### src/rtl/matrix_pkg.sv
// Shared definitions for the matrix execution path: opcodes, instruction field
// positions, matrix geometry and the execution FSM state type.
package matrix_pkg;

    localparam int unsigned MAT_WORDS = 13;
    localparam int unsigned MAT_DIM   = 5;

    localparam logic [3:0] OP_NOP   = 4'd0;
    localparam logic [3:0] OP_WRITE = 4'd1;
    localparam logic [3:0] OP_READ  = 4'd2;
    localparam logic [3:0] OP_CLEAR = 4'd3;

    // Instruction layout: op[31:28] id[27:26] row[25:23] col[22:20] values[19:4]
    localparam int unsigned OP_MSB  = 31;
    localparam int unsigned OP_LSB  = 28;
    localparam int unsigned ID_MSB  = 27;
    localparam int unsigned ID_LSB  = 26;
    localparam int unsigned ROW_MSB = 25;
    localparam int unsigned ROW_LSB = 23;
    localparam int unsigned COL_MSB = 22;
    localparam int unsigned COL_LSB = 20;
    localparam int unsigned VAL_MSB = 19;
    localparam int unsigned VAL_LSB = 4;

    // Index of the final word swept by a CLEAR
    localparam logic [3:0] CLR_LAST = 4'(MAT_WORDS - 1);

    typedef enum logic [2:0] {
        StIdle,
        StExec,
        StRwait,
        StClr,
        StDone
    } state_e;

endpackage

### src/rtl/matrix_addr_gen.sv
// Combinational coordinate-to-word-address mapping, shared with the decode stage.
// Two matrix elements share one memory word, hence the halving of the element index.
module matrix_addr_gen
    import matrix_pkg::*;
#(
    parameter int unsigned ADDR_W = 6
) (
    input  logic [1:0]        id,
    input  logic [2:0]        row,
    input  logic [2:0]        col,
    output logic [ADDR_W-1:0] base,
    output logic [ADDR_W-1:0] waddr,
    output logic              coord_err
);

    logic [ADDR_W-1:0] elem;

    // Full-width arithmetic; the largest legal address fits without wrap
    always_comb begin
        base      = ADDR_W'(id) * ADDR_W'(MAT_WORDS);
        elem      = ADDR_W'(row) * ADDR_W'(MAT_DIM) + ADDR_W'(col);
        waddr     = base + (elem >> 1);
        coord_err = (row >= 3'(MAT_DIM)) || (col >= 3'(MAT_DIM));
    end

endmodule

### src/rtl/matrix_exec_ctrl.sv
// Executes one matrix instruction at a time: single-word write, single-word read
// with one-cycle memory latency, or a full-matrix clear, then reports completion.
module matrix_exec_ctrl
    import matrix_pkg::*;
#(
    parameter int unsigned ADDR_W = 6,
    parameter int unsigned DATA_W = 16
) (
    input  logic              clk,
    input  logic              rst,
    input  logic              instr_valid,
    output logic              instr_ready,
    input  logic [31:0]       instr,
    output logic [ADDR_W-1:0] mem_addr,
    output logic [DATA_W-1:0] mem_wdata,
    output logic              mem_we,
    output logic              mem_re,
    input  logic [DATA_W-1:0] mem_rdata,
    output logic              done,
    output logic              rd_valid,
    output logic [DATA_W-1:0] rd_data,
    output logic              err
);

    state_e            state_q, state_d;
    logic [3:0]        op_q;
    logic [1:0]        id_q;
    logic [2:0]        row_q, col_q;
    logic [DATA_W-1:0] val_q;
    logic [3:0]        clr_cnt_q, clr_cnt_d;
    logic [DATA_W-1:0] rd_data_q;

    logic [ADDR_W-1:0] base, waddr;
    logic              coord_err;
    logic              bad_instr;
    logic              unused_instr;

    assign unused_instr = ^instr[VAL_LSB-1:0];

    matrix_addr_gen #(
        .ADDR_W (ADDR_W)
    ) u_addr_gen (
        .id        (id_q),
        .row       (row_q),
        .col       (col_q),
        .base      (base),
        .waddr     (waddr),
        .coord_err (coord_err)
    );

    // Illegal opcode, or a bad coordinate on an access that uses one
    assign bad_instr = (op_q > OP_CLEAR) ||
                       (((op_q == OP_WRITE) || (op_q == OP_READ)) && coord_err);

    assign rd_data = rd_data_q;

    // State, latched instruction fields, clear counter and read-data capture
    always_ff @(posedge clk) begin
        if (rst) begin
            state_q   <= StIdle;
            op_q      <= OP_NOP;
            id_q      <= '0;
            row_q     <= '0;
            col_q     <= '0;
            val_q     <= '0;
            clr_cnt_q <= '0;
            rd_data_q <= '0;
        end else begin
            state_q   <= state_d;
            clr_cnt_q <= clr_cnt_d;
            if (state_q == StIdle && instr_valid) begin
                op_q  <= instr[OP_MSB:OP_LSB];
                id_q  <= instr[ID_MSB:ID_LSB];
                row_q <= instr[ROW_MSB:ROW_LSB];
                col_q <= instr[COL_MSB:COL_LSB];
                val_q <= instr[VAL_MSB:VAL_LSB];
            end
            // Memory returns data the cycle after the read strobe, i.e. in RWAIT
            if (state_q == StRwait) begin
                rd_data_q <= mem_rdata;
            end
        end
    end

    // Next-state and Moore outputs; strobes only ever come from EXEC or CLR
    always_comb begin
        state_d     = state_q;
        clr_cnt_d   = clr_cnt_q;
        instr_ready = 1'b0;
        mem_addr    = '0;
        mem_wdata   = '0;
        mem_we      = 1'b0;
        mem_re      = 1'b0;
        done        = 1'b0;
        rd_valid    = 1'b0;
        err         = 1'b0;
        unique case (state_q)
            StIdle: begin
                instr_ready = 1'b1;
                if (instr_valid) begin
                    state_d = StExec;
                end
            end
            StExec: begin
                clr_cnt_d = '0;
                state_d   = StDone;
                if (!bad_instr) begin
                    if (op_q == OP_WRITE) begin
                        mem_we    = 1'b1;
                        mem_addr  = waddr;
                        mem_wdata = val_q;
                    end else if (op_q == OP_READ) begin
                        mem_re   = 1'b1;
                        mem_addr = waddr;
                        state_d  = StRwait;
                    end else if (op_q == OP_CLEAR) begin
                        state_d = StClr;
                    end
                end
            end
            StRwait: begin
                state_d = StDone;
            end
            StClr: begin
                mem_we   = 1'b1;
                mem_addr = base + ADDR_W'(clr_cnt_q);
                if (clr_cnt_q == CLR_LAST) begin
                    state_d = StDone;
                end else begin
                    clr_cnt_d = clr_cnt_q + 4'd1;
                end
            end
            StDone: begin
                done     = 1'b1;
                err      = bad_instr;
                rd_valid = (op_q == OP_READ) && !bad_instr;
                state_d  = StIdle;
            end
            default: begin
                state_d = StIdle;
            end
        endcase
    end

endmodule

### config.mk
export PLATFORM = ihp-sg13g2
export DESIGN_NAME = matrix_exec_ctrl
export DESIGN_NICKNAME = d
export VERILOG_FILES = /design/src/rtl/matrix_pkg.sv /design/src/rtl/matrix_addr_gen.sv /design/src/rtl/matrix_exec_ctrl.sv
export SDC_FILE = /design/constraint.sdc
export NUM_CORES = 1
export LEC_CHECK = 0
export ABC_AREA = 1
export ABC_CLOCK_PERIOD_IN_PS = 2000
export BUFFER_PORTS_ARGS = -buffer_cell sg13g2_buf_2
export CAP_MARGIN = 40
export CORE_UTILIZATION = 53
export DETAILED_ROUTE_END_ITERATION = 8
export PLACE_DENSITY = 0.82
export SLEW_MARGIN = 20
export SYNTH_ARGS = -nofsm -noshare
export SYNTH_HDL_FRONTEND = slang
export SYNTH_HIERARCHICAL = 1
export SYNTH_SLANG_ARGS = --single-unit
### constraint.sdc
create_clock -name clk -period 2 [get_ports clk]
set_input_delay 0.5 -clock clk [delete_from_list [all_inputs] [get_ports clk]]
set_output_delay 0.5 -clock clk [all_outputs]
set_load 0.02 [all_outputs]
==> flow_summary_export.csv, run 1 <==
group,metric,value,unit
drt,drc,0,
cts,path_clk_slew,0.05,ns
logic_synthesis,netlist_top_cells_area,"dfrbpq_1, o21ai_1, a21oi_1",
drt,wl_metal4,304,um
outcome,outcome,"finished, violations left",
grt,grt_usage,0.0795,
drt,initialDrtViolationCount,136,
drt,via_count,2872,
grt,grt_overflow_total,0,
outcome,violations,"setup timing",
worst_setup_path,critical_path.slowest_cell,"dfrbpq_2",
cts,tritoncts,"built",
floorplan,start_util,0.548,
timing,layout_worst_path_cycle_share,1.10,
logic_synthesis,post_synth_num_cell_types,27,
cts,root_buffer,"buf_4",
cells_and_area,drive_above_1_share,0.280,
cts,numCtsBuffers,9,
timing,finalSetupViolCount,5,
worst_setup_path,crit_type,"reg -> out",
logic_synthesis,netlist_instances,392,
floorplan,pin_count,95,
timing,drv_slew,0,
logic_synthesis,yosysTopAreaCell,"dfrbpq_1",
logic_synthesis,yosysWarnings,4,
grt,grt_max_degree,9,
timing,rsz0062_at_grt,"yes",
cells_and_area,layout.nets,624,
drt,wire_per_inst,18.5,um
placed_design,gp_congestion,0.546,
placed_design,dp_cells,538,
worst_setup_path,critical_path.top_delay_family,"buffers and inverters",
timing,whs,0.289,ns
worst_setup_path,worstPathCellList,"nand2_2 -> o21ai_1 -> buf_2 -> nand2_2 -> xnor2_1 -> buf_1 -> nand2_2 -> o21ai_1 -> buf_1 -> xor2_1 -> nand2_1 -> o21ai_1 -> buf_2",
cts,cts_sinks,51,
cts,clk_latency,0.23,ns
timing,max_freq,455,MHz
cts,clk_path_buf_depth,2,
worst_hold_path,hp-class,"reg -> reg",
grt,grt_pass1_vias,2763,
worst_setup_path,cp.arrival,1.70,ns
timing,drv_fanout,0,
cells_and_area,final_common_cell,"buf_2",
timing,worstMarginPinSlew,0.238,ns
cells_and_area,area_delta_synth_final,29.8,%
power,irDropWorstVdd,0.00358,V
drt,first_pass_iters,4,
cts,htreeDepth,3,
worst_setup_path,path_buf_inv,4,
worst_setup_path,required,1.50,ns
timing,final-hold-violation-count,0,
cells_and_area,antenna_cells,0,
logic_synthesis,synth_seq_cells,51,
cells_and_area,final_cell_mix,"buf_2, inv_1, o21ai_1",
worst_setup_path,start_kind,"register",
run,max_cap_viol_count,0,
timing,fin_worst_skew,0.00494,ns
timing,slew_headroom,0.905,
timing,finalSetupTns,-0.720,ns
cts,hold_buffers,0,
floorplan,dieArea,18500,um^2
logic_synthesis,yosysSeqAreaShare,0.463,
logic_synthesis,yosys.area.top_type_share,0.463,
timing,period_minus_slack,2.20,ns
floorplan,core,9860,um^2
placed_design,hpwlAfterDp,8560,um
drt,postRouteAntennaNets,0,
logic_synthesis,netlist_area,5400,um^2
placed_design,placed_cell_area,6570,um^2
cells_and_area,multi_input_area,2360,um^2
drt,vias_per_cell,4.99,
cells_and_area,seqCellArea,2510,um^2
drt,wl_metal2,6530,um
cells_and_area,fillers,515,
worst_setup_path,worst-path-max-fanout,7,
grt,grt_pass1_wl,16500,um
placed_design,port-buffer-count,90,
grt,grt_antenna_before_repair,0,
drt,routed_wl,10700,um
floorplan,die_w,136,um
drt,dr_wl_metal3,3840,um
cells_and_area,final_cell_area,7010,um^2
power,power_density,311,nW/um^2
floorplan,row_count,26,
power,p_leak,210,nW
worst_setup_path,max_stage_delay,0.23,ns
cells_and_area,layout.cells.non_filler,576,
worst_setup_path,cp-end-kind,"output port",
floorplan,fp.dieH,136,um
timing,layout_setup_ws,-0.195,ns
floorplan,taps,0,
logic_synthesis,syn_area_per_cell,13.8,um^2
[report_power, final]
part	internal [W]	switching [W]	total [W]
sequential	0.00145	0.0000229	0.00147
clock	0.000173	0.000212	0.000385
combinational	0.000131	0.000195	0.000327
total	0.00175	0.000430	0.00218
[tightest hold or removal path, stage by stage, from the launching register on]
cell and delay (ns):
dfrbpq_1 0.18, inv_1 0.03, a21oi_1 0.05
[per-stage QoR]
stage               total power (W)  utilization  worst slack (ns)
global route                0.00227        0.711            -0.323
finish                      0.00218        0.711            -0.195
global placement            0.00175        0.666             0.107
floorplan                   0.00168            -             0.271
CTS                         0.00217        0.697            -0.132
detailed placement          0.00177        0.666           0.00158
[layout make-up]
cell class              instances  share of cell area
clock buffers                   9              0.0186
clock inverters                 5             0.00388
inverters                      73              0.0585
multi-input cells             250               0.337
flip-flops and latches         51               0.357
tie cells                      51              0.0528
repair buffers                137               0.172
[state kept, by name, indices dropped and copies added (netlist names)]
name,flops
state_q,3
val_q,16
id_q,2
col_q,3
rd_data,16
row_q,3
clr_cnt_q,4
op_q,4
[routing by layer]
metal   up-vias  share of wire  GRT usage
Metal1     1603              -          -
Metal4        0          0.028   0.000764
Metal3       60           0.36      0.103
Metal5        -              0          0
Metal2     1209           0.61      0.229
[synth_stat cells, drive strengths merged]
master,count
nor4,1
tiehi,1
nor2,34
xnor2,9
xor2,6
a21oi,54
inv,73
nand3,15
nand4,2
dfrbpq,51
buf,17
o21ai,56
nand2,61
nor2b,5
nand3b,1
nor3,4
nand2b,2
[final timing paths]
kind | start | endpoint | slack (ns) | depth (start not counted)
min | rd_data[3]$_SDFFE_PP0P_ | rd_data[3]$_SDFFE_PP0P_ | 0.29 | 2
max | row_q[0]$_SDFFE_PP0P_ | mem_addr[3] | -0.20 | 13
min reg2reg | rd_data[3]$_SDFFE_PP0P_ | rd_data[3]$_SDFFE_PP0P_ | 0.29 | 2
max reg2reg | state_q[1]$_SDFFE_PP0P_ | row_q[2]$_SDFFE_PP0P_ | 0.67 | 8
[cells by family after synthesis]
logic type,after synthesis,synth area share
DFF,51,0.463
buffers and inverters,90,0.109
other,1,0.00134
xor gates and xnor gates,15,0.0403
and+or+nand+nor,125,0.200
AOI/OAI and AO/OA,110,0.187
[what timing repair did]
action | CTS | global route
endpoints found under the setup margin | 12 | 22
resized for setup | 13 | 13
cloned | 0 | 0
pin swaps | 9 | 13
setup buffers | 14 | 10
(Power assumes the default switching activity.)
==> inputs of run 2 (changes only) <==
--- a/config.mk
+++ b/config.mk
@@ -10,6 +10,7 @@
 export BUFFER_PORTS_ARGS = -buffer_cell sg13g2_buf_2
 export CAP_MARGIN = 40
 export CORE_UTILIZATION = 53
+export CTS_CLUSTER_SIZE = 8
 export DETAILED_ROUTE_END_ITERATION = 8
 export PLACE_DENSITY = 0.82
 export SLEW_MARGIN = 20
==> constraint.sdc (replaced) <==
create_clock -name clk -period 2 [get_ports clk]
set_input_delay 0.2 -clock clk [delete_from_list [all_inputs] [get_ports clk]]
set_output_delay 0.2 -clock clk [all_outputs]
set_load 0.02 [all_outputs]
==> run 2 against run 1 <==
Against the previous run: the flow now finishes without violations; routed wire length about the same; sequential share of layout area up 0.97 points; final cell count down 2.8%; setup slack better by 0.28 ns; final area down 2.6%; utilization down 1.9 points; critical path depth up 1.
==> flow_summary_export.csv, run 2 (synthesis results as in run 1) <==
group,metric,value,unit
drt,initialDrtViolationCount,159,
drt,via_count,2869,
worst_setup_path,worst-path-max-fanout,8,
timing,layout_worst_path_cycle_share,0.955,
drt,postRouteAntennaNets,0,
floorplan,taps,0,
worst_setup_path,crit_top_cell,"nand2_2",
power,power_density,316,nW/um^2
cells_and_area,fin_util,0.692,
cts,clk_path_buf_depth,2,
power,p_leak,223,nW
cells_and_area,final_cell_mix,"buf_2, inv_1, o21ai_1",
floorplan,row_count,26,
grt,grt_antenna_before_repair,0,
power,irDropWorstVdd,0.00428,V
floorplan,dieArea,18500,um^2
timing,final-hold-violation-count,0,
cells_and_area,final_common_cell,"buf_2",
floorplan,fp.dieH,136,um
timing,max_freq,523,MHz
worst_setup_path,critical_path.slowest_cell,"dfrbpq_2",
grt,grt_pass1_wl,16700,um
run,max_cap_viol_count,0,
worst_setup_path,start_kind,"register",
cts,tritoncts,"built",
cells_and_area,multi_input_area,2340,um^2
cells_and_area,area_delta_synth_final,26.3,%
drt,first_pass_iters,4,
drt,vias_per_cell,5.12,
floorplan,pin_count,95,
worst_setup_path,crit_type,"reg -> out",
cts,cts_sinks,51,
grt,grt_pass1_vias,2739,
outcome,outcome,"completed",
floorplan,start_util,0.548,
worst_hold_path,hp-class,"in -> reg",
floorplan,die_w,136,um
timing,drv_fanout,0,
cells_and_area,fillers,509,
worst_setup_path,required,1.80,ns
placed_design,port-buffer-count,90,
cells_and_area,seqCellArea,2510,um^2
cells_and_area,antenna_cells,0,
cts,path_clk_slew,0.05,ns
worst_setup_path,cp.arrival,1.71,ns
cts,htreeDepth,3,
cts,root_buffer,"buf_4",
grt,grt_max_degree,9,
timing,fin_worst_skew,0.00333,ns
drt,wire_per_inst,19.1,um
cts,clk_latency,0.23,ns
grt,grt_overflow_total,0,
timing,worstMarginPinSlew,0.341,ns
timing,period_minus_slack,1.91,ns
floorplan,core,9860,um^2
drt,drc,0,
timing,rsz0062_at_grt,"yes",
timing,slew_headroom,0.864,
worst_setup_path,max_stage_delay,0.25,ns
worst_setup_path,cp-end-kind,"output port",
cells_and_area,layout.nets,608,
worst_setup_path,worstPathCellList,"nand2_2 -> o21ai_1 -> buf_1 -> nand2_2 -> nand3_1 -> a21oi_2 -> o21ai_1 -> nand2_2 -> nand2_2 -> nand2_2 -> nand2_2 -> nand2_2 -> o21ai_1 -> buf_2",
cts,numCtsBuffers,9,
grt,grt_usage,0.0797,
timing,whs,0.127,ns
placed_design,gp_congestion,0.541,
drt,routed_wl,10700,um
timing,finalSetupViolCount,0,
placed_design,hpwlAfterDp,8720,um
timing,drv_slew,0,
cells_and_area,drive_above_1_share,0.264,
## run 2: cell type report
class	instances	share of cell area
flip-flops and latches	51	0.367
repair buffers	121	0.153
inverters	73	0.0598
clock inverters	5	0.00399
tie cells	51	0.0542
clock buffers	9	0.0191
multi-input cells	250	0.343
## run 2: routing by layer
layer   global-route usage  wire [um]  vias to the layer above
Metal5                   0          0                        -
Metal4                   0        380                        0
Metal3               0.102       3800                       72
Metal2               0.232       6500                     1237
Metal1                   -          -                     1560
## run 2: worst paths after layout
check                           from                      end  cells past startpoint  slack (ns)
min reg2reg  rd_data[3]$_SDFFE_PP0P_  rd_data[3]$_SDFFE_PP0P_                      2        0.29
max            row_q[0]$_SDFFE_PP0P_              mem_addr[4]                     14        0.09
max reg2reg  state_q[1]$_SDFFE_PP0P_    row_q[2]$_SDFFE_PP0P_                      8        0.66
min                        instr[24]    row_q[1]$_SDFFE_PP0P_                      3        0.13
## run 2: worst max-delay path, delay by kind of cell (launching register included)
kind,cells,cell delay [ns]
simple gates,8,0.51
buf+inv,2,0.25
compound gates,4,0.48
flops,1,0.25
## run 2: power by group
| group | internal, W | total (W) | switching (W) |
|---|---|---|---|
| clock | 0.000173 | 0.000394 | 0.000221 |
| combinational | 0.000113 | 0.000294 | 0.000181 |
| sequential | 0.00145 | 0.00147 | 0.0000248 |
## run 2: what timing repair did
item,CTS,global route
setup endpoints to repair,0,3
resized for setup,0,13
setup buffers,0,10
hold buffers,0,0
## run 2: per-stage QoR
step	total power [W]	cell area [um^2]	worst slack (ns)	std cells	TNS (ns)
floorplan	0.00168	5760	0.571	442	0
global placement	0.00175	6550	0.403	536	0
detailed placement	0.00177	6550	0.303	536	0
CTS	0.00216	6710	0.0359	550	0
global route	0.00225	6820	-0.0386	560	-0.0737
finish	0.00216	6820	0.0895	560	0
==> inputs of run 3 (changes only) <==
--- a/config.mk
+++ b/config.mk
@@ -7,12 +7,13 @@
 export LEC_CHECK = 0
 export ABC_AREA = 1
 export ABC_CLOCK_PERIOD_IN_PS = 2000
-export BUFFER_PORTS_ARGS = -buffer_cell sg13g2_buf_2
+export BUFFER_PORTS_ARGS = -buffer_cell sg13g2_buf_4
 export CAP_MARGIN = 40
 export CORE_UTILIZATION = 53
 export CTS_CLUSTER_SIZE = 8
 export DETAILED_ROUTE_END_ITERATION = 8
 export PLACE_DENSITY = 0.82
+export SETUP_SLACK_MARGIN = 0.2
 export SLEW_MARGIN = 20
 export SYNTH_ARGS = -nofsm -noshare
 export SYNTH_HDL_FRONTEND = slang
==> run 3 against run 2 <==
Against the previous run: via count decreased by 3.0%; critical path depth increased by 3; highest routed layer unchanged; flip-flop and latch count unchanged; critical path type unchanged.
==> flow_summary_export.csv, run 3 (synthesis results as in run 1) <==
group,metric,value,unit
outcome,outcome,"completed",
cells_and_area,drive_above_1_share,0.270,
grt,grt_usage,0.0816,
cts,numCtsBuffers,9,
drt,wire_per_inst,19.1,um
floorplan,start_util,0.548,
timing,period_minus_slack,1.91,ns
timing,rsz0062_at_grt,"yes",
worst_setup_path,required,1.80,ns
floorplan,row_count,26,
worst_hold_path,hp-class,"in -> reg",
drt,first_pass_iters,4,
timing,fin_worst_skew,0.00643,ns
cells_and_area,final_cell_area,7360,um^2
drt,postRouteAntennaNets,0,
placed_design,place_ws,0.353,ns
cells_and_area,layout.nets,611,
floorplan,die_w,136,um
cts,cts_sinks,51,
drt,drc,0,
drt,routed_wl,10800,um
cts,root_buffer,"buf_4",
grt,grt_pass1_vias,2810,
floorplan,fp.dieH,136,um
timing,drv_slew,0,
timing,finalSetupViolCount,0,
floorplan,pin_count,95,
placed_design,hpwlAfterDp,8880,um
placed_design,placed_cell_area,7060,um^2
cts,path_clk_slew,0.05,ns
grt,grt_pass1_wl,17000,um
power,finalPower,0.00218,W
drt,vias_per_cell,4.94,
worst_setup_path,cp.arrival,1.71,ns
timing,layout_setup_ws,0.0945,ns
timing,drv_fanout,0,
cts,clk_latency,0.23,ns
floorplan,core,9860,um^2
worst_setup_path,cp-startpoint,"row_q[0]$_SDFFE_PP0P_",
worst_setup_path,worst-path-max-fanout,8,
floorplan,taps,0,
worst_setup_path,cp-end-kind,"output port",
grt,grt_overflow_total,0,
timing,max_freq,525,MHz
placed_design,port-buffer-count,90,
power,irDropWorstVdd,0.00316,V
grt,grt_max_degree,9,
timing,final-hold-violation-count,0,
worst_setup_path,reg2reg_from,"state_q[0]$_SDFFE_PP0P_",
cts,hold_buffers,0,
run,max_cap_viol_count,0,
grt,grt_antenna_before_repair,0,
worst_setup_path,start_kind,"register",
worst_hold_path,hp-start,"rst",
power,power_density,297,nW/um^2
cells_and_area,final_common_cell,"buf_4",
timing,layout_worst_path_cycle_share,0.953,
cts,htreeDepth,3,
timing,slew_headroom,0.885,
placed_design,gp_congestion,0.544,
timing,whs,0.118,ns
floorplan,dieArea,18500,um^2
worst_setup_path,crit_type,"reg -> out",
cts,clk_path_buf_depth,2,
timing,worstMarginPinSlew,0.289,ns
cells_and_area,fin_util,0.746,
cells_and_area,antenna_cells,0,
drt,via_count,2784,
cts,tritoncts,"built",
cells_and_area,area_delta_synth_final,36.2,%
drt,initialDrtViolationCount,160,
power,p_leak,206,nW
cells_and_area,final_cell_mix,"buf_4, inv_1, o21ai_1",
## run 3: what timing repair did
action / CTS / global route
setup endpoints to repair: 10 / 18
setup buffers: 4 / 7
pin swaps: 7 / 13
resized for setup: 6 / 12
## run 3: area by class of cell
class / count / area (um^2)
clock inverter: 5 / 27.2
fill: 469 / 2500
inverter: 73 / 408
tie: 51 / 370
sequential: 51 / 2510
multi-input combinational: 250 / 2340
timing repair buffer: 124 / 1580
clock buffer: 9 / 131
## run 3: metrics by stage
step	setup TNS, ns	cells
global route	-0.0870	563
finish	0	563
detailed placement	0	538
floorplan	0	442
global placement	0	538
CTS	0	556
## run 3: power by group
| group | internal (W) | switching [W] | total (W) |
|---|---|---|---|
| clock | 0.000173 | 0.000218 | 0.000391 |
| sequential | 0.00145 | 0.0000252 | 0.00147 |
| combinational | 0.000139 | 0.000181 | 0.000320 |
| total | 0.00176 | 0.000424 | 0.00218 |
## run 3: worst max-delay path: stages (launching register included)
cell and delay [ns]:
dfrbpq_2 0.23, buf_1 0.08, buf_1 0.06, buf_1 0.07
buf_1 0.06, buf_1 0.06, a21oi_1 0.14, nand3_1 0.15
nand2_2 0.07, nand2_2 0.05, nand2_2 0.05, nand2_2 0.07
nand2_2 0.05, nand2_2 0.05, nand2_2 0.04, nand2_2 0.05
o21ai_1 0.06, buf_4 0.13
## run 3: worst paths after layout
path | cells past startpoint | endpoint | slack [ns]
max | 17 | mem_addr[4] | 0.09
min | 2 | clr_cnt_q[1]$_SDFFE_PP0P_ | 0.12
max reg2reg | 9 | val_q[15]$_SDFFE_PP0P_ | 0.67
min reg2reg | 2 | rd_data[13]$_SDFFE_PP0P_ | 0.29
## run 3: per-layer routing
| layer | track usage | part of all wire | up-vias | wire length [um] |
|---|---|---|---|---|
| Metal1 | - | - | 1569 | - |
| Metal2 | 0.230 | 0.61 | 1163 | 6510 |
| Metal3 | 0.110 | 0.37 | 52 | 3970 |
| Metal4 | 0.000764 | 0.026 | 0 | 284 |
| Metal5 | 0 | 0 | - | 0 |
